--- src/rtl/matrix_mac_engine.sv ---
// matrix_mac_engine: sequential N x N unsigned matrix multiplier (C = A x B)
// built around a single multiply-accumulate unit. Operands are loaded through
// a write port while idle; results drain row-major over a valid/ready stream.
// Optional build macro MATRIX_SAT_EN: the accumulator saturates at
// 2^ACC_W-1 on carry instead of wrapping. The overflow flag is set on any
// carry in both builds.
//
// state | meaning
// ------+-------------------------------------------------------------
// IDLE  | operand writes accepted, waiting for start
// MAC   | one A[i][k]*B[k][j] accumulation per cycle, k = 0 .. N-1
// OUT   | C[i][j] presented on the stream until accepted
// FIN   | one-cycle done pulse, then back to IDLE
module matrix_mac_engine #(
  parameter int N      = 4,
  parameter int DATA_W = 8,
  parameter int ACC_W  = 18,
  localparam int IDX_W = (N > 1) ? $clog2(N) : 1
) (
  input  logic              clk_i,
  input  logic              rst_i,
  input  logic              wr_en_i,
  input  logic              wr_sel_i,
  input  logic [IDX_W-1:0]  wr_row_i,
  input  logic [IDX_W-1:0]  wr_col_i,
  input  logic [DATA_W-1:0] wr_data_i,
  input  logic              start_i,
  output logic              busy_o,
  output logic              out_valid_o,
  input  logic              out_ready_i,
  output logic [IDX_W-1:0]  out_row_o,
  output logic [IDX_W-1:0]  out_col_o,
  output logic [ACC_W-1:0]  out_data_o,
  output logic              done_o,
  output logic              overflow_o
);

  localparam int PROD_W = 2 * DATA_W;
  localparam int SUM_W  = ACC_W + 1;

  typedef enum logic [1:0] {S_IDLE, S_MAC, S_OUT, S_FIN} state_t;

  state_t             state_q;
  logic [DATA_W-1:0]  a_q [N][N];
  logic [DATA_W-1:0]  b_q [N][N];
  logic [IDX_W-1:0]   i_q, j_q, k_q;
  logic [ACC_W-1:0]   acc_q, acc_d;
  logic [PROD_W-1:0]  prod;
  logic [SUM_W-1:0]   sum;
  logic               carry;
  logic               idx_ok;

  logic               busy_q, valid_q, done_q, ovf_q;
  logic [IDX_W-1:0]   row_q, col_q;
  logic [ACC_W-1:0]   data_q;

  // When N is a power of two every encodable index is in range.
  if (N == (1 << IDX_W)) begin : g_idx_full
    assign idx_ok = 1'b1;
  end else begin : g_idx_check
    assign idx_ok = (int'(wr_row_i) < N) && (int'(wr_col_i) < N);
  end

  // Operand storage: written only while idle so a run sees stable operands.
  always_ff @(posedge clk_i) begin
    if (state_q == S_IDLE && wr_en_i && idx_ok) begin
      if (wr_sel_i) b_q[wr_row_i][wr_col_i] <= wr_data_i;
      else          a_q[wr_row_i][wr_col_i] <= wr_data_i;
    end
  end

  // MAC datapath: one product per cycle, carry out of ACC_W flags overflow.
  always_comb begin
    prod  = PROD_W'(a_q[i_q][k_q]) * PROD_W'(b_q[k_q][j_q]);
    sum   = {1'b0, acc_q} + SUM_W'(prod);
    carry = sum[ACC_W];
`ifdef MATRIX_SAT_EN
    acc_d = carry ? {ACC_W{1'b1}} : sum[ACC_W-1:0];
`else
    acc_d = sum[ACC_W-1:0];
`endif
  end

  // Sequencer with registered stream/status outputs.
  always_ff @(posedge clk_i) begin
    if (rst_i) begin
      state_q <= S_IDLE;
      i_q     <= '0;
      j_q     <= '0;
      k_q     <= '0;
      acc_q   <= '0;
      busy_q  <= 1'b0;
      valid_q <= 1'b0;
      done_q  <= 1'b0;
      ovf_q   <= 1'b0;
      row_q   <= '0;
      col_q   <= '0;
      data_q  <= '0;
    end else begin
      done_q <= 1'b0;
      case (state_q)
        S_IDLE: begin
          if (start_i) begin
            state_q <= S_MAC;
            i_q     <= '0;
            j_q     <= '0;
            k_q     <= '0;
            acc_q   <= '0;
            ovf_q   <= 1'b0;
            busy_q  <= 1'b1;
          end
        end
        S_MAC: begin
          acc_q <= acc_d;
          if (carry) ovf_q <= 1'b1;
          if (k_q == IDX_W'(N - 1)) begin
            state_q <= S_OUT;
            valid_q <= 1'b1;
            data_q  <= acc_d;
            row_q   <= i_q;
            col_q   <= j_q;
          end else begin
            k_q <= k_q + IDX_W'(1);
          end
        end
        S_OUT: begin
          if (out_ready_i) begin
            valid_q <= 1'b0;
            if (i_q == IDX_W'(N - 1) && j_q == IDX_W'(N - 1)) begin
              state_q <= S_FIN;
              done_q  <= 1'b1;
            end else begin
              state_q <= S_MAC;
              acc_q   <= '0;
              k_q     <= '0;
              if (j_q == IDX_W'(N - 1)) begin
                j_q <= '0;
                i_q <= i_q + IDX_W'(1);
              end else begin
                j_q <= j_q + IDX_W'(1);
              end
            end
          end
        end
        S_FIN: begin
          state_q <= S_IDLE;
          busy_q  <= 1'b0;
        end
        default: state_q <= S_IDLE;
      endcase
    end
  end

  assign busy_o      = busy_q;
  assign out_valid_o = valid_q;
  assign out_row_o   = row_q;
  assign out_col_o   = col_q;
  assign out_data_o  = data_q;
  assign done_o      = done_q;
  assign overflow_o  = ovf_q;

endmodule

--- config.mk ---
export PLATFORM = asap7
export DESIGN_NAME = matrix_mac_engine
export DESIGN_NICKNAME = d
export VERILOG_FILES = /design/src/rtl/matrix_mac_engine.sv
export SDC_FILE = /design/constraint.sdc
export NUM_CORES = 1
export LEC_CHECK = 0
export ABC_AREA = 0
export ABC_CLOCK_PERIOD_IN_PS = 803
export BUFFER_PORTS_ARGS = -buffer_cell BUFx2_ASAP7_75t_R
export CAP_MARGIN = 20
export CORE_ASPECT_RATIO = 0.9
export CORE_MARGIN = 1
export CORE_UTILIZATION = 29
export CORNER = BC
export CTS_BUF_LIST = BUFx8_ASAP7_75t_R BUFx16f_ASAP7_75t_R
export CTS_CLUSTER_DIAMETER = 40
export DETAILED_ROUTE_END_ITERATION = 7
export PLACE_DENSITY = 0.47
export SLEW_MARGIN = 40
export SYNTH_ARGS = -nofsm -noshare
export SYNTH_HDL_FRONTEND = slang
export SYNTH_SLANG_ARGS = --single-unit
--- constraint.sdc ---
# times in ps, capacitances in fF
create_clock -name clk_i -period 803 [get_ports clk_i]
set_input_delay 40.15 -clock clk_i [delete_from_list [all_inputs] [get_ports clk_i]]
set_output_delay 40.15 -clock clk_i [all_outputs]
set_load 2 [all_outputs]
--- asap7_excerpts/config.mk ---
# Some lines of asap7/config.mk
# A value set with ?= is a default, which the design's own settings replace.
export DONT_USE_CELLS          = *x1p*_ASAP7* *xp*_ASAP7*
export DONT_USE_CELLS          += SDF* ICG*
export IO_PLACER_H             ?= M4
export IO_PLACER_V             ?= M5
export PLACE_DENSITY ?= 0.60
export MIN_ROUTING_LAYER       ?= M2
export MIN_CLK_ROUTING_LAYER   ?= M4
export MAX_ROUTING_LAYER       ?= M7
--- asap7_excerpts/tech.lef ---
# Some lines of asap7/lef/asap7_tech_1x_201209.lef
LAYER M1
  TYPE ROUTING ;
  DIRECTION VERTICAL ;
  PITCH 0.036 ;
  WIDTH 0.018 ;
END M1
LAYER M2
  TYPE ROUTING ;
  DIRECTION HORIZONTAL ;
  WIDTH 0.018 ;
  PITCH 0.045 0.036 ;
END M2
LAYER M3
  TYPE ROUTING ;
  DIRECTION VERTICAL ;
  PITCH 0.036 ;
  WIDTH 0.018 ;
END M3
LAYER M4
  TYPE ROUTING ;
  DIRECTION HORIZONTAL ;
  PITCH 0.048 ;
  WIDTH 0.024 ;
END M4
LAYER M5
  TYPE ROUTING ;
  DIRECTION VERTICAL ;
  PITCH 0.048 ;
  WIDTH 0.024 ;
END M5
LAYER M6
  TYPE ROUTING ;
  DIRECTION HORIZONTAL ;
  PITCH 0.064 ;
  WIDTH 0.032 ;
END M6
LAYER M7
  TYPE ROUTING ;
  DIRECTION VERTICAL ;
  PITCH 0.064 ;
  WIDTH 0.032 ;
  TYPE ROUTING ;
  DIRECTION VERTICAL ;
END M7
# Some lines of asap7/lef/asap7sc7p5t_28_R_1x_220121a.lef
SITE asap7sc7p5t
  CLASS CORE ;
  SIZE 0.054 BY 0.270 ;
END asap7sc7p5t
--- asap7_excerpts/setRC.tcl ---
# Some lines of asap7/setRC.tcl
# kohm/um and fF/um, for estimates until the routed wires are extracted.
set_layer_rc -layer M2 -resistance 4.62311E-02 -capacitance 1.84542E-01
set_layer_rc -layer M3 -resistance 3.63251E-02 -capacitance 1.53955E-01
set_layer_rc -layer M4 -resistance 2.03083E-02 -capacitance 1.89434E-01
set_layer_rc -layer M5 -resistance 1.93005E-02 -capacitance 1.71593E-01
set_layer_rc -layer M6 -resistance 1.18619E-02 -capacitance 1.76146E-01
set_layer_rc -layer M7 -resistance 1.25311E-02 -capacitance 1.47030E-01
set_wire_rc -signal -resistance 3.23151E-02 -capacitance 1.73323E-01
set_wire_rc -clock -resistance 5.13971E-02 -capacitance 1.44549E-01
--- asap7_excerpts/cells.lib ---
/* An excerpt, not the whole library; the values are those that the flow read. It holds, for a
   selection of cell families, the type with the most instances after synthesis (run 1). Some cells
   of the worst setup path after synthesis (run 1) are included. Some of that path's arcs have their
   delay table, with only the index points near the path's slews and loads. Where several tables fit
   an arc's edges, the slowest sets its delay; tables that set no delay on this path are left out.
   The other tables are samples, cut to their first index points. All files have the units and
   conditions of the first. Everything else is left out. */
/* asap7/lib/NLDM/asap7sc7p5t_AO_RVT_FF_nldm_211120.lib.gz */
library (asap7sc7p5t_AO_RVT_FF_nldm_211120) {
  delay_model : table_lookup;
  capacitive_load_unit (1,ff);
  leakage_power_unit : "1pW";
  time_unit : "1ps";
  voltage_unit : "1V";
  input_threshold_pct_fall : 50;
  input_threshold_pct_rise : 50;
  nom_temperature : 0;
  nom_voltage : 0.77;
  output_threshold_pct_fall : 50;
  output_threshold_pct_rise : 50;
  slew_lower_threshold_pct_fall : 10;
  slew_lower_threshold_pct_rise : 10;
  slew_upper_threshold_pct_fall : 90;
  slew_upper_threshold_pct_rise : 90;
  operating_conditions (PVT_0P77V_0C) {
    process : 1;
    temperature : 0;
    voltage : 0.77;
  }
  lu_table_template (delay_template_7x7_x1) {
    variable_1 : input_net_transition;
    variable_2 : total_output_net_capacitance;
  }
  cell (AO221x1_ASAP7_75t_R) {
    area : 0.1458;
    pin (Y) {
      direction : output;
      function : "(A1 * A2) + (B1 * B2) + (C)";
      timing () {
        related_pin : "C";
        timing_sense : positive_unate;
        timing_type : combinational;
        when : "(A1 * !A2 * B1 * !B2)";
        cell_fall (delay_template_7x7_x1) {
          index_1 ("20, 40, 80");
          index_2 ("0.72, 1.44");
          values ( \
            "24.3661, 26.9338", \
            "28.2095, 30.8302", \
            "34.0068, 36.7538" \
          );
        }
      }
    }
    pin (A1) {
      direction : input;
      capacitance : 0.524398;
      rise_capacitance : 0.51688;
      fall_capacitance : 0.524398;
    }
    pin (A2) {
      direction : input;
      capacitance : 0.490212;
      rise_capacitance : 0.487368;
      fall_capacitance : 0.490212;
    }
    pin (B1) {
      direction : input;
      capacitance : 0.570435;
      rise_capacitance : 0.570421;
      fall_capacitance : 0.570435;
    }
    pin (B2) {
      direction : input;
      capacitance : 0.537586;
      rise_capacitance : 0.537586;
      fall_capacitance : 0.532511;
    }
    pin (C) {
      direction : input;
      capacitance : 0.534412;
      rise_capacitance : 0.526688;
      fall_capacitance : 0.534412;
    }
  }
}
/* asap7/lib/NLDM/asap7sc7p5t_INVBUF_RVT_FF_nldm_220122.lib.gz */
library (asap7sc7p5t_INVBUF_RVT_FF_nldm_211120) {
  lu_table_template (delay_template_7x7_x1) {
    variable_1 : input_net_transition;
    variable_2 : total_output_net_capacitance;
  }
  cell (BUFx2_ASAP7_75t_R) {
    area : 0.0729;
    pin (Y) {
      direction : output;
      function : "A";
      timing () {
        related_pin : "A";
        timing_sense : positive_unate;
        timing_type : combinational;
        cell_rise (delay_template_7x7_x1) {
          index_1 ("20, 40");
          index_2 ("5.76, 11.52");
          values ( \
            "23.4934, 31.2509", \
            "27.2907, 35.1222" \
          );
        }
      }
    }
    pin (A) {
      direction : input;
      capacitance : 0.577042;
      rise_capacitance : 0.577042;
      fall_capacitance : 0.576706;
    }
  }
  cell (INVx1_ASAP7_75t_R) {
    area : 0.04374;
    leakage_power () {
      value : 32.6162;
    }
    pin (Y) {
      direction : output;
      function : "!A";
    }
    pin (A) {
      direction : input;
      capacitance : 0.683716;
      rise_capacitance : 0.683678;
      fall_capacitance : 0.683716;
    }
  }
}
/* asap7/lib/NLDM/asap7sc7p5t_OA_RVT_FF_nldm_211120.lib.gz */
library (asap7sc7p5t_OA_RVT_FF_nldm_211120) {
  lu_table_template (delay_template_7x7_x1) {
    variable_1 : input_net_transition;
    variable_2 : total_output_net_capacitance;
  }
  cell (OA211x2_ASAP7_75t_R) {
    area : 0.11664;
    pin (Y) {
      direction : output;
      function : "(A1 * B * C) + (A2 * B * C)";
      timing () {
        related_pin : "B";
        timing_sense : positive_unate;
        timing_type : combinational;
        when : "(A1 * A2 * C)";
        cell_fall (delay_template_7x7_x1) {
          index_1 ("5, 10, 20");
          index_2 ("1.44, 2.88, 5.76");
          values ( \
            "25.5709, 28.4498, 33.0229", \
            "27.1545, 30.0301, 34.6137", \
            "30.2822, 33.1619, 37.7473" \
          );
        }
      }
    }
    pin (A1) {
      direction : input;
      capacitance : 0.541166;
      rise_capacitance : 0.536639;
      fall_capacitance : 0.541166;
    }
    pin (A2) {
      direction : input;
      capacitance : 0.570419;
      rise_capacitance : 0.570067;
      fall_capacitance : 0.570419;
    }
    pin (B) {
      direction : input;
      capacitance : 0.437017;
      rise_capacitance : 0.437017;
      fall_capacitance : 0.430291;
    }
    pin (C) {
      direction : input;
      capacitance : 0.447261;
      rise_capacitance : 0.447261;
      fall_capacitance : 0.439142;
    }
  }
  cell (OA21x2_ASAP7_75t_R) {
    area : 0.10206;
    leakage_power () {
      value : 118.393;
    }
    pin (Y) {
      direction : output;
      function : "(A1 * B) + (A2 * B)";
    }
    pin (A1) {
      direction : input;
      capacitance : 0.618357;
      rise_capacitance : 0.61012;
      fall_capacitance : 0.618357;
    }
    pin (A2) {
      direction : input;
      capacitance : 0.64849;
      rise_capacitance : 0.64849;
      fall_capacitance : 0.648421;
    }
    pin (B) {
      direction : input;
      capacitance : 0.636321;
      rise_capacitance : 0.636321;
      fall_capacitance : 0.629252;
    }
  }
}
/* asap7/lib/NLDM/asap7sc7p5t_SIMPLE_RVT_FF_nldm_211120.lib.gz */
library (asap7sc7p5t_SIMPLE_RVT_FF_nldm_250407) {
  lu_table_template (delay_template_7x7) {
    variable_1 : input_net_transition;
    variable_2 : total_output_net_capacitance;
  }
  power_lut_template (power_template_7x7) {
    variable_1 : input_transition_time;
    variable_2 : total_output_net_capacitance;
  }
  cell (NAND2x1_ASAP7_75t_R) {
    area : 0.08748;
    cell_leakage_power : 73.0228;
    leakage_power () {
      value : 73.0228;
    }
    pin (Y) {
      direction : output;
      function : "(!A) + (!B)";
      timing () {
        related_pin : "B";
        timing_sense : negative_unate;
        timing_type : combinational;
        cell_fall (delay_template_7x7) {
          index_1 ("20, 40, 80");
          index_2 ("0.72, 1.44");
          values ( \
            "7.52647, 9.95867", \
            "9.01385, 12.2779", \
            "10.4924, 14.7092" \
          );
        }
      }
      internal_power () {
        related_pin : "B";
        rise_power (power_template_7x7) {
          index_1 ("5, 10");
          index_2 ("0.72, 1.44, 2.88");
          values ( \
            "0.258992, 0.283162, 0.305277", \
            "0.236216, 0.257186, 0.281577" \
          );
        }
      }
    }
    pin (A) {
      direction : input;
      capacitance : 1.07898;
      rise_capacitance : 1.07898;
      fall_capacitance : 1.04531;
    }
    pin (B) {
      direction : input;
      capacitance : 1.08055;
      rise_capacitance : 1.07894;
      fall_capacitance : 1.08055;
    }
  }
  cell (NOR2x1_ASAP7_75t_R) {
    area : 0.08748;
    pin (Y) {
      direction : output;
      function : "(!A * !B)";
      timing () {
        related_pin : "A";
        timing_sense : negative_unate;
        timing_type : combinational;
        cell_fall (delay_template_7x7) {
          index_1 ("40, 80, 160");
          index_2 ("0.72, 1.44, 2.88");
          values ( \
            "13.8616, 16.8677, 21.8466", \
            "18.0619, 21.9238, 28.4973", \
            "23.8376, 28.8276, 37.3514" \
          );
        }
      }
    }
    pin (A) {
      direction : input;
      capacitance : 1.08944;
      rise_capacitance : 1.05275;
      fall_capacitance : 1.08944;
    }
    pin (B) {
      direction : input;
      capacitance : 1.10419;
      rise_capacitance : 1.10419;
      fall_capacitance : 1.10223;
    }
  }
  cell (XNOR2x1_ASAP7_75t_R) {
    area : 0.17496;
    pin (Y) {
      direction : output;
      function : "(A * B) + (!A * !B)";
      timing () {
        related_pin : "B";
        timing_sense : positive_unate;
        timing_type : combinational;
        when : "A";
        cell_rise (delay_template_7x7) {
          index_1 ("5, 10, 20");
          index_2 ("0.72, 1.44");
          values ( \
            "14.3222, 15.7682", \
            "15.2475, 16.6891", \
            "16.9695, 18.4264" \
          );
        }
      }
    }
    pin (A) {
      direction : input;
      capacitance : 1.68122;
      rise_capacitance : 1.63658;
      fall_capacitance : 1.68122;
    }
    pin (B) {
      direction : input;
      capacitance : 1.69924;
      rise_capacitance : 1.68495;
      fall_capacitance : 1.69924;
    }
  }
}
/* asap7/lib/NLDM/asap7sc7p5t_SEQ_RVT_FF_nldm_220123.lib */
library (asap7sc7p5t_SEQ_RVT_FF_nldm_220123) {
  power_lut_template (passive_power_template_7x1) {
    variable_1 : input_transition_time;
  }
  cell (DFFHQNx1_ASAP7_75t_R) {
    area : 0.2916;
    leakage_power () {
      value : 150.698;
    }
    pin (QN) {
      direction : output;
      function : "IQN";
    }
    pin (CLK) {
      direction : input;
      capacitance : 0.52201;
      rise_capacitance : 0.517449;
      fall_capacitance : 0.52201;
      internal_power () {
        when : "(!D * !QN)";
        fall_power (passive_power_template_7x1) {
          index_1 ("5, 10");
          values ( \
            "0.729938, 0.724046" \
          );
        }
      }
    }
    pin (D) {
      direction : input;
      capacitance : 0.62135;
      rise_capacitance : 0.62135;
      fall_capacitance : 0.619256;
    }
    ff (IQN,IQNN) {
      clocked_on : "CLK";
      next_state : "!D";
    }
  }
}
* Use of the excerpt's cells after synthesis (run 1) *
cells by type
  cell              number  total area (um2)
  DFFHQNx1          312     90.979
  NAND2x1           303     26.506
  INVx1             244     10.673
  OA21x2            194     19.800
  NOR2x1            133     11.635
  BUFx2             129     9.404
  OA211x2           128     14.930
  XNOR2x1           3       0.525
  AO221x1           3       0.437
  other types (31)  604     66.266
  total             2,053   251.155

* Cell delays on the worst setup path before layout (run 1) *
Ideal clock, no wire load.

start of the path
  kind = register to register
  launch clock arrival = 0.0 ps

arc by arc
  cell           pins       edges         slew at the input (ps)  output load (fF)  arc delay (ps)  output arrival (ps)
  DFFHQNx1       CLK -> QN  rise -> rise  0.0                     1.91              37.3            37.3
  BUFx2          A -> Y     rise -> rise  20.2                    10.29             29.6            67.0
  BUFx2          A -> Y     rise -> rise  33.4                    6.22              26.7            93.6
  BUFx2          A -> Y     rise -> rise  21.9                    8.25              27.2            120.8
  BUFx2          A -> Y     rise -> rise  27.5                    7.30              27.0            147.8
  BUFx2          A -> Y     rise -> rise  24.8                    6.81              25.8            173.6
  NAND2x1        B -> Y     rise -> fall  23.3                    0.43              6.7             180.4
  OA211x2        B -> Y     fall -> fall  8.6                     0.63              25.1            205.5
  AO21x1         B -> Y     fall -> fall  9.2                     0.63              15.7            221.1
  AO21x1         A2 -> Y    fall -> fall  6.9                     0.63              13.8            234.9
  AO21x1         A2 -> Y    fall -> fall  7.0                     0.58              13.6            248.6
  BUFx2          A -> Y     fall -> fall  6.8                     7.08              21.6            270.2
  (+3 left out)  n/a        n/a           n/a                     n/a               n/a             n/a
  FAx1           CI -> SN   rise -> rise  15.1                    3.83              66.1            394.3
  XOR2x2         B -> Y     rise -> rise  77.0                    1.01              38.0            432.3
  XNOR2x2        B -> Y     rise -> rise  9.0                     1.01              20.8            453.1
  XNOR2x2        B -> Y     rise -> fall  7.8                     3.35              28.5            481.6
  FAx1           B -> CON   fall -> rise  13.5                    3.93              34.2            515.8
  NOR2x1         A -> Y     rise -> fall  60.6                    1.44              19.5            535.3
  AO221x1        C -> Y     fall -> fall  24.6                    1.09              26.6            561.8
  AO32x1         A3 -> Y    fall -> fall  10.8                    2.30              28.1            590.0
  OAI21x1        A1 -> Y    fall -> rise  16.1                    3.51              18.3            608.3
  OA211x2        A1 -> Y    rise -> rise  27.1                    3.38              28.8            637.1
  XNOR2x1        B -> Y     rise -> rise  16.2                    0.65              16.2            653.3
  OA21x2         A2 -> Y    rise -> rise  12.6                    0.62              15.9            669.1

at the end point
  data arrival time = 669.1 ps
  data required time = 787.9 ps
  slack = 118.8 ps

==> results of run 1 <==
layer usage:
layer  vias to the layer above  GRT usage (%)
M1                        6431              -
M2                        9489           19.0
M3                         566           12.7
M4                          48           1.12
M5                           0          0.735
M6                           0              0
M7                           -              0
Yosys cell counts, types with 12 or more instances:
cell type  count  share of area, %
OR3x1         70               2.4
AO21x1       175               6.1
BUFx3         12              0.42
BUFx2        129               3.7
MAJx2         16              0.84
AND3x1        35               1.2
NOR2x1       133               4.6
XNOR2x2       47               3.0
AND2x2        89               3.1
DFFHQNx1     312                36
XOR2x2        14              0.89
OR2x2         26              0.91
OA21x2       194               7.9
FAx1          44               3.6
AOI21x1       15              0.70
INVx1        244               4.2
NAND2x1      303                11
OA211x2      128               5.9
worst register-to-register path: stages (launching register included):
cell	delay (ps)
DFFHQNx3	93
BUFx6f	59
NAND2x1	8
OA211x2	25
OA21x2	17
AO21x1	20
AO21x1	36
AND2x2	29
FAx1	30
INVx1	13
FAx1	73
XOR2x2	40
XNOR2x2	21
XNOR2x2	29
FAx1	36
NOR2x1	21
AO221x1	28
AO32x1	29
OAI21x1	22
OA211x2	32
XNOR2x1	17
OA21x2	16
state kept, by name (all words and copies together), names as in the netlist, named ones only:
name,flops
a_q,128
acc_q,18
b_q,128
busy_o,1
done_o,1
i_q,2
j_q,2
k_q,2
out_col_o,2
out_data_o,18
out_row_o,2
out_valid_o,1
overflow_o,1
state_q,2
area by class of cell:
type	count	area (um^2)
Clock buffer	22	6.47
Clock inverter	11	0.846
Fill cell	4031	601
Inverter	245	10.7
Multi-Input combinational cell	1347	138
Sequential cell	312	91.0
Tap cell	258	7.52
Timing Repair Buffer	66	5.50
placed cells by master, fill, tap and decap left out, types with 70 or more instances in the layout:
cell	netlist	layout
NOR2x1	133	133
AND2x2	89	89
NAND2x1	303	303
AO21x1	175	175
OA211x2	128	128
DFFHQNx1	312	309
OA21x2	194	194
OR3x1	70	70
INVx1	244	245
stage by stage:
step | util [%] | hold WS (ps) | cells
after floorplan | - | 39.6 | 2053
after global placement | 29.2 | 44.2 | 2220
after detailed placement | 29.3 | 44.2 | 2224
after CTS | 30.2 | 0.409 | 2261
after global routing | 30.2 | 2.10 | 2261
final | 30.2 | 5.78 | 2261
cell families after synthesis:
| family | Yosys count |
|---|---|
| adders and majority gates | 60 |
| and+or+nand+nor | 675 |
| DFF | 312 |
| AOI/OAI and AO/OA | 547 |
| buffers and inverters | 394 |
| xor gates and xnor gates | 65 |
timing repair:
item | in CTS | in global routing
endpoints found under the hold margin | 6 | 0
setup buffers | 0 | 0
hold buffers | 4 | 0
worst max-delay path by stage:
stage                          end      start  slack, ps  cells after the start
finish              out_data_o[15]  flip-flop        103                     21
global route        out_data_o[15]  flip-flop         75                     21
CTS                 out_data_o[15]  flip-flop        110                     21
detailed placement  out_data_o[15]  flip-flop        108                     21
global placement    out_data_o[11]  flip-flop        106                     21
floorplan           out_data_o[15]  flip-flop        119                     26
==> impl_metrics.env, run 1 <==
export IMPL_run_status="completed"
export IMPL_die_area_um2=988
export IMPL_fin_nets=2053
export IMPL_synthToLayoutAreaGrowth_pct=3.47
export IMPL_synth_compound_area_share_pct=22.6
export IMPL_finalSetupTns_ps=0
export IMPL_seq_area_frac_synth_pct=36.2
export IMPL_worstReg2RegEnd="out_data_o[15]"
export IMPL_hold_viol=0
export IMPL_core_rowCount=103
export IMPL_cp_max_fo=50
export IMPL_wl_m2_mm=2.83
export IMPL_highest_signal_layer="M5"
export IMPL_path_delay_family="compound AO/OA/AOI/OAI gates"
export IMPL_clk_pin_slew_ps=14
export IMPL_slew_viol_final=0
export IMPL_worst_setup_path_end_kind="flip-flop"
export IMPL_drv_cap=0
export IMPL_cts_sinks=312
export IMPL_ff2ff_path_depth=21
export IMPL_synth_distinct_cells=40
export IMPL_initial_core_util_pct=29.2
export IMPL_ys_warn_count=1
export IMPL_ios=44
export IMPL_period_share_pct=87.2
export IMPL_dp_worst_setup_slack_ps=108
export IMPL_async_flop_share_pct=0
export IMPL_grt_first_pass_wirelength_mm=8.56
export IMPL_wl_m4_um=296
export IMPL_cp_slowest_cell="DFFHQNx3"
export IMPL_synthCells=2053
export IMPL_antennaDiodeCount=0
export IMPL_ys_seq_elements=312
export IMPL_drt_pass1_iter_count=4
export IMPL_gp_congestion=0.554
export IMPL_critPathKind="reg2reg"
export IMPL_die_w_um=33.0
export IMPL_fmax_mhz=1430
export IMPL_synth_comb_area_leader="simple AND/OR/NAND/NOR gates"
export IMPL_clk_latency_ps=75
export IMPL_wl_m3_mm=2.54
export IMPL_ys_flop_type="DFFHQNx1"
export IMPL_post_dp_hpwl_mm=3.90
export IMPL_syn_nets=2115
export IMPL_synthSimpleGateAreaFrac_pct=23.6
export IMPL_rrSetupSlack_ps=103
export IMPL_post_cts_resized=0
export IMPL_grt_pass1_vias=14500
export IMPL_vias=16500
export IMPL_dr_first_iter_drc_count=303
export IMPL_cts_root_buf="BUFx8"
export IMPL_layout_min_cycle_time_ps=700
export IMPL_skew_ps=12.1
export IMPL_port_buffers=43
export IMPL_postPlaceCellArea_um2=252
export IMPL_hold_start="out_ready_i"
export IMPL_drc_errors=0
export IMPL_finalSetupViolCount=0
export IMPL_cp_slowest_stage_delay_ps=93
export IMPL_crit_chain="BUFx6f, NAND2x1, OA211x2, OA21x2, AO21x1, AO21x1, AND2x2, FAx1, INVx1, FAx1, XOR2x2, XNOR2x2, XNOR2x2, FAx1, NOR2x1, AO221x1, AO32x1, OAI21x1, OA211x2, XNOR2x1, OA21x2"
export IMPL_synthAdderAreaFrac_pct=4.41
export IMPL_min_to="out_valid_o"
export IMPL_synth_xor_area_share_pct=4.17
export IMPL_path_buf_inv=2
export IMPL_globalRouteOverflowTotal=0
export IMPL_crit_required_ps=865
export IMPL_fp_dieH_um=29.9
export IMPL_cts_tree="done"
export IMPL_grt_usage_pct=6.86
export IMPL_cts_buffer_depth=3
export IMPL_viasPerCell=7.31
export IMPL_htree_levels=1
export IMPL_wire_per_inst_um=2.54
export IMPL_layout_drive_gt1_share_pct=31.2
export IMPL_cts_made_buffers=19
export IMPL_holdPathStages=4
export IMPL_wl_mm=5.74
export IMPL_detail_route_antenna_nets=0
export IMPL_avgSynthCellArea_um2=0.122
export IMPL_rsz0062_at_grt="no"
export IMPL_startpoint_type="flip-flop"
export IMPL_worstPathArrival_ps=762
export IMPL_fin_area_um2=260
export IMPL_tightestPinTransition_ps=150
export IMPL_critPathMostFrequentCell="FAx1"
export IMPL_core_area_um2=860
export IMPL_fin_ws_ps=103
export IMPL_hold_path_class="in2reg"
export IMPL_max_slew_margin_pct=53.0
export IMPL_grt_max_degree=51
export IMPL_syn_area_um2=251
Power of run 1 is not shown: default switching activity piles up to over one toggle a cycle in this logic, so the estimate is an artifact.
==> run 2: changes to the inputs <==
--- a/config.mk
+++ b/config.mk
@@ -5,7 +5,7 @@
 export SDC_FILE = /design/constraint.sdc
 export NUM_CORES = 1
 export LEC_CHECK = 0
-export ABC_AREA = 0
+export ABC_AREA = 1
 export ABC_CLOCK_PERIOD_IN_PS = 803
 export BUFFER_PORTS_ARGS = -buffer_cell BUFx2_ASAP7_75t_R
 export CAP_MARGIN = 20
@@ -16,7 +16,7 @@
 export CTS_BUF_LIST = BUFx8_ASAP7_75t_R BUFx16f_ASAP7_75t_R
 export CTS_CLUSTER_DIAMETER = 40
 export DETAILED_ROUTE_END_ITERATION = 7
-export PLACE_DENSITY = 0.47
+export PLACE_DENSITY = 0.54
 export SLEW_MARGIN = 40
 export SYNTH_ARGS = -nofsm -noshare
 export SYNTH_HDL_FRONTEND = slang
==> impl_metrics.env, run 2 <==
export IMPL_drt_pass1_iter_count=4
export IMPL_finalSetupViolCount=0
export IMPL_ios=44
export IMPL_crit_chain="INVx4, AO21x1, OA21x2, OA211x2, OR3x1, NOR2x1, FAx1, INVx1, FAx1, INVx1, AOI21x1, OAI21x1, NAND2x1, FAx1, OR2x2, AOI21x1, OAI21x1, AOI21x1, NAND2x1, AND3x1, OAI21x1, AOI21x1"
export IMPL_die_area_um2=1010
export IMPL_synthToLayoutAreaGrowth_pct=4.01
export IMPL_finalSetupTns_ps=0
export IMPL_clk_latency_ps=73
export IMPL_worst_setup_path_end_kind="flip-flop"
export IMPL_synth_area_leaders="DFFHQNx1 (35%), NAND2x1 (10%), OA21x2 (9.6%)"
export IMPL_viasPerCell=7.31
export IMPL_grt_usage_pct=6.69
export IMPL_cts_buffer_depth=3
export IMPL_path_buf_inv=3
export IMPL_cts_sinks=312
export IMPL_post_cts_resized=0
export IMPL_antennaDiodeCount=0
export IMPL_hold_viol=0
export IMPL_cts_tree="done"
export IMPL_syn_area_um2=258
export IMPL_drc_errors=0
export IMPL_wl_mm=5.70
export IMPL_crit_required_ps=861
export IMPL_yosysMostFrequentCell="DFFHQNx1"
export IMPL_detail_route_antenna_nets=0
export IMPL_htree_levels=1
export IMPL_fp_dieH_um=30.3
export IMPL_cp_slowest_stage_delay_ps=81
export IMPL_ys_seq_elements=312
export IMPL_hold_path_class="in2reg"
export IMPL_critPathMostFrequentCell="AOI21x1"
export IMPL_cp_max_fo=58
export IMPL_core_area_um2=881
export IMPL_grt_max_degree=70
export IMPL_skew_ps=10.0
export IMPL_slew_viol_final=0
export IMPL_avgSynthCellArea_um2=0.122
export IMPL_grt_first_pass_wirelength_mm=8.72
export IMPL_nFillCells=4011
export IMPL_yosysTopAreaCellShare_pct=35.3
export IMPL_synthCells=2110
export IMPL_cts_root_buf="BUFx8"
export IMPL_ys_flop_type="DFFHQNx1"
export IMPL_final_common_cell="DFFHQNx1"
export IMPL_postPlaceCellArea_um2=260
export IMPL_synth_top_area_cell="DFFHQNx1"
export IMPL_initial_core_util_pct=29.2
export IMPL_globalRouteOverflowTotal=0
export IMPL_final_cell_mix="DFFHQNx1 (310), NAND2x1 (307), AO21x1 (244)"
export IMPL_fmax_mhz=1440
export IMPL_fin_nets=2135
export IMPL_cts_setup_buffers=0
export IMPL_ys_warn_count=1
export IMPL_synth_distinct_cells=39
export IMPL_fin_area_um2=268
export IMPL_period_share_pct=86.6
export IMPL_cts_made_buffers=18
export IMPL_tightestPinTransition_ps=203
export IMPL_run_status="completed"
export IMPL_worstPathArrival_ps=753
export IMPL_dr_first_iter_drc_count=288
export IMPL_cp_slowest_cell="FAx1"
export IMPL_layout_min_cycle_time_ps=695
export IMPL_die_w_um=33.4
export IMPL_rrSetupSlack_ps=108
export IMPL_seq_area_frac_synth_pct=35.3
export IMPL_hold_ws_ps=4.73
export IMPL_layout_cells_non_filler=2346
export IMPL_grt_pass1_vias=15500
export IMPL_gp_congestion=0.552
export IMPL_path_delay_family="compound AO/OA/AOI/OAI gates"
export IMPL_dp_cells=2309
export IMPL_core_rowCount=104
export IMPL_vias=17200
export IMPL_wire_per_inst_um=2.43
export IMPL_port_buffers=43
export IMPL_largest_registers="a_q (128), b_q (128)"
export IMPL_drv_cap=0
export IMPL_startpoint_type="flip-flop"
export IMPL_layout_drive_gt1_share_pct=23.3
export IMPL_rsz0062_at_grt="no"
export IMPL_syn_nets=2172
export IMPL_synth_top_cells_by_count="DFFHQNx1 (312), NAND2x1 (307), AO21x1 (244)"
export IMPL_critPathKind="reg2reg"
export IMPL_async_flop_share_pct=0
export IMPL_holdBufCountCts=5
export IMPL_post_dp_hpwl_mm=3.94
export IMPL_clk_pin_slew_ps=15
export IMPL_max_slew_margin_pct=36.5
run 2: changes by cell type after synthesis, moves of 48 or more:
cell     before  now
AOI21x1      15   88
NOR2x1      133  220
OA21x2      194  242
AO21x1      175  244
OR3x1        70    1
OAI21x1       7   95
OA211x2     128   17
run 2: cells by family after synthesis:
logic type	after synthesis	synth area share (%)
flops	312	35.3
xor+xnor	46	2.87
fa+ha+maj	47	3.64
buf+inv	357	7.89
simple gates	644	22.4
compound gates	704	27.9
run 2: cell type report:
cell class	count	area, um^2	area share, %
clock buffers	21	6.30	2.35
clock inverters	11	1.30	0.484
inverters	243	10.9	4.05
multi-input cells	1441	146	54.6
flip-flops and latches	312	91.0	34.0
well taps	261	7.61	2.84
repair buffers	57	4.58	1.71
run 2: per-stage QoR:
| step | setup slack [ps] | util, % |
|---|---|---|
| 2_1_floorplan | 169 | - |
| 3_3_place_gp | 140 | 29.5 |
| 3_5_place_dp | 139 | 29.5 |
| 4_1_cts | 130 | 30.4 |
| 5_1_grt | 83.8 | 30.4 |
| 6_report | 108 | 30.4 |
run 2: path summary, 6_finish.rpt:
path / from / to / depth (start not counted)
setup / recovery: flip-flop / acc_q[13] / 22
hold / removal: wr_data_i[7] / b_q[3][15] / 2
setup reg to reg: flip-flop / acc_q[13] / 22
hold reg to reg: overflow_o / overflow_o / 3
run 2: metal layers:
| layer | share of wire (%) | vias up | routed length (um) | global-route usage [%] |
|---|---|---|---|---|
| M4 | 5.6 | 75 | 319 | 1.05 |
| M1 | - | 6606 | - | - |
| M7 | 0 | - | 0 | 0 |
| M6 | 0 | 0 | 0 | 0 |
| M5 | 1.7 | 0 | 98 | 0.782 |
| M3 | 47 | 633 | 2690 | 13.2 |
| M2 | 45 | 9837 | 2590 | 17.4 |
run 2: worst register-to-register path: stages, from the launching register on:
cell      delay [ps]
DFFHQNx2          74
INVx4             45
AO21x1            92
OA21x2            18
OA211x2           22
OR3x1             37
NOR2x1            21
FAx1              32
INVx1             13
FAx1              81
INVx1             38
AOI21x1           18
OAI21x1           14
NAND2x1           16
FAx1              38
OR2x2             26
AOI21x1            7
OAI21x1           11
AOI21x1           15
NAND2x1           17
AND3x1            25
OAI21x1            9
AOI21x1           12
Power of run 2 is left out for the same reason.
==> run 3: changes to the inputs <==
--- a/config.mk
+++ b/config.mk
@@ -5,7 +5,6 @@
 export SDC_FILE = /design/constraint.sdc
 export NUM_CORES = 1
 export LEC_CHECK = 0
-export ABC_AREA = 1
 export ABC_CLOCK_PERIOD_IN_PS = 803
 export BUFFER_PORTS_ARGS = -buffer_cell BUFx2_ASAP7_75t_R
 export CAP_MARGIN = 20
@@ -16,8 +15,10 @@
 export CTS_BUF_LIST = BUFx8_ASAP7_75t_R BUFx16f_ASAP7_75t_R
 export CTS_CLUSTER_DIAMETER = 40
 export DETAILED_ROUTE_END_ITERATION = 7
+export HOLD_SLACK_MARGIN = 6.0
 export PLACE_DENSITY = 0.54
 export SLEW_MARGIN = 40
 export SYNTH_ARGS = -nofsm -noshare
 export SYNTH_HDL_FRONTEND = slang
 export SYNTH_SLANG_ARGS = --single-unit
+export TNS_END_PERCENT = 50
==> impl_metrics.env, run 3 (same netlist as run 1, synthesis figures left out) <==
export IMPL_worstReg2RegEnd="out_data_o[15]"
export IMPL_finalSetupViolCount=0
export IMPL_fmax_mhz=1440
export IMPL_drt_pass1_iter_count=6
export IMPL_ff2ff_path_depth=20
export IMPL_hold_viol=0
export IMPL_grt_max_degree=83
export IMPL_antennaDiodeCount=0
export IMPL_cts_made_buffers=18
export IMPL_final_cell_mix="DFFHQNx1 (309), NAND2x1 (303), INVx1 (247)"
export IMPL_hold_start="rst_i"
export IMPL_layout_drive_gt1_share_pct=31.0
export IMPL_drv_cap=0
export IMPL_cp_max_fo=82
export IMPL_clk_pin_slew_ps=16
export IMPL_cts_tree="done"
export IMPL_layout_min_cycle_time_ps=695
export IMPL_run_status="completed"
export IMPL_grt_first_pass_wirelength_mm=8.28
export IMPL_path_delay_family="compound AO/OA/AOI/OAI gates"
export IMPL_rrSetupSlack_ps=108
export IMPL_cp_slowest_stage_delay_ps=74
export IMPL_crit_required_ps=864
export IMPL_max_slew_margin_pct=48.1
export IMPL_wl_mm=5.48
export IMPL_die_w_um=33.0
export IMPL_worstPathArrival_ps=755
export IMPL_ios=44
export IMPL_initial_core_util_pct=29.2
export IMPL_holdPathStages=3
export IMPL_fp_dieH_um=29.9
export IMPL_final_common_cell="DFFHQNx1"
export IMPL_cts_buffer_depth=3
export IMPL_grt_usage_pct=6.56
export IMPL_path_depth=20
export IMPL_finalSetupTns_ps=0
export IMPL_hold_path_class="in2reg"
export IMPL_htree_levels=1
export IMPL_rsz0062_at_grt="no"
export IMPL_post_dp_hpwl_mm=3.76
export IMPL_detail_route_antenna_nets=0
export IMPL_critPathMostFrequentCell="FAx1"
export IMPL_post_cts_resized=0
export IMPL_largest_registers="a_q (128), b_q (128)"
export IMPL_die_area_um2=988
export IMPL_fin_nets=2049
export IMPL_worst_setup_path_end_kind="flip-flop"
export IMPL_core_area_um2=860
export IMPL_port_buffers=43
export IMPL_cts_sinks=312
export IMPL_grt_pass1_vias=14600
export IMPL_min_to="acc_q[0]"
export IMPL_globalRouteOverflowTotal=0
export IMPL_path_buf_inv=2
export IMPL_vias=16400
export IMPL_drc_errors=0
export IMPL_dr_first_iter_drc_count=296
export IMPL_cts_root_buf="BUFx8"
export IMPL_postPlaceCellArea_um2=252
export IMPL_clk_latency_ps=74
export IMPL_synthToLayoutAreaGrowth_pct=3.48
export IMPL_skew_ps=10.8
export IMPL_wire_per_inst_um=2.43
export IMPL_core_rowCount=103
export IMPL_period_share_pct=86.5
export IMPL_startpoint_type="flip-flop"
export IMPL_tightestPinTransition_ps=166
export IMPL_gp_congestion=0.563
export IMPL_critPathKind="reg2reg"
export IMPL_slew_viol_final=0
export IMPL_cp_slowest_cell="FAx1"
export IMPL_fin_area_um2=260
export IMPL_viasPerCell=7.28
export IMPL_crit_chain="BUFx6f, OA211x2, OA21x2, AO21x1, AO21x1, AND2x2, FAx1, INVx1, FAx1, XOR2x2, XNOR2x2, XNOR2x2, FAx1, NOR2x1, AO221x1, AO32x1, OAI21x1, OA211x2, XNOR2x1, OA21x2"
-- run 3: through the flow --
stage | utilization [%] | cells | setup WS, ps | hold WS, ps
detailed placement | 29.2 | 2218 | 118 | 44.4
floorplan | - | 2053 | 119 | 39.6
CTS | 30.2 | 2257 | 120 | 7.92
finish | 30.2 | 2257 | 108 | 9.47
global route | 30.2 | 2257 | 92.2 | 8.11
global placement | 29.2 | 2214 | 123 | 44.3
-- run 3: what timing repair did --
| item | 4_1_cts | 5_1_grt |
|---|---|---|
| setup buffers | 0 | 0 |
| endpoints found under the hold margin | 7 | 0 |
| hold buffers | 7 | 0 |
-- run 3: area by class of cell --
cell class | instances | area, um^2
Timing Repair Buffer | 63 | 5.13
Inverter | 245 | 10.7
Clock buffer | 25 | 7.00
Multi-Input combinational cell | 1347 | 138
Clock inverter | 7 | 0.700
Sequential cell | 312 | 91.0
Tap cell | 258 | 7.52
Fill cell | 3927 | 601
-- run 3: worst reg2reg max path: stages (launching register included) --
cell      delay, ps
DFFHQNx3         51
BUFx6f           27
OA211x2         101
OA21x2           19
AO21x1           18
AO21x1           35
AND2x2           28
FAx1             29
INVx1            13
FAx1             74
XOR2x2           40
XNOR2x2          21
XNOR2x2          29
FAx1             36
NOR2x1           21
AO221x1          29
AO32x1           29
OAI21x1          21
OA211x2          31
XNOR2x1          17
OA21x2           16
-- run 3: layer usage --
| metal | wire, um | track usage (%) |
|---|---|---|
| M2 | 2530 | 17.6 |
| M3 | 2510 | 12.5 |
| M4 | 353 | 1.08 |
| M5 | 85 | 0.791 |
| M6 | 0 | 0 |
| M7 | 0 | 0 |
-- run 3: worst max-delay path by stage --
stage | from | endpoint | slack [ps]
3_3_place_gp | flip-flop | out_data_o[16] | 123
3_5_place_dp | flip-flop | out_data_o[16] | 118
6_report | flip-flop | out_data_o[15] | 108
2_1_floorplan | flip-flop | out_data_o[15] | 119
5_1_grt | flip-flop | out_data_o[16] | 92
4_1_cts | flip-flop | out_data_o[16] | 120
Power of run 3 is left out for the same reason.
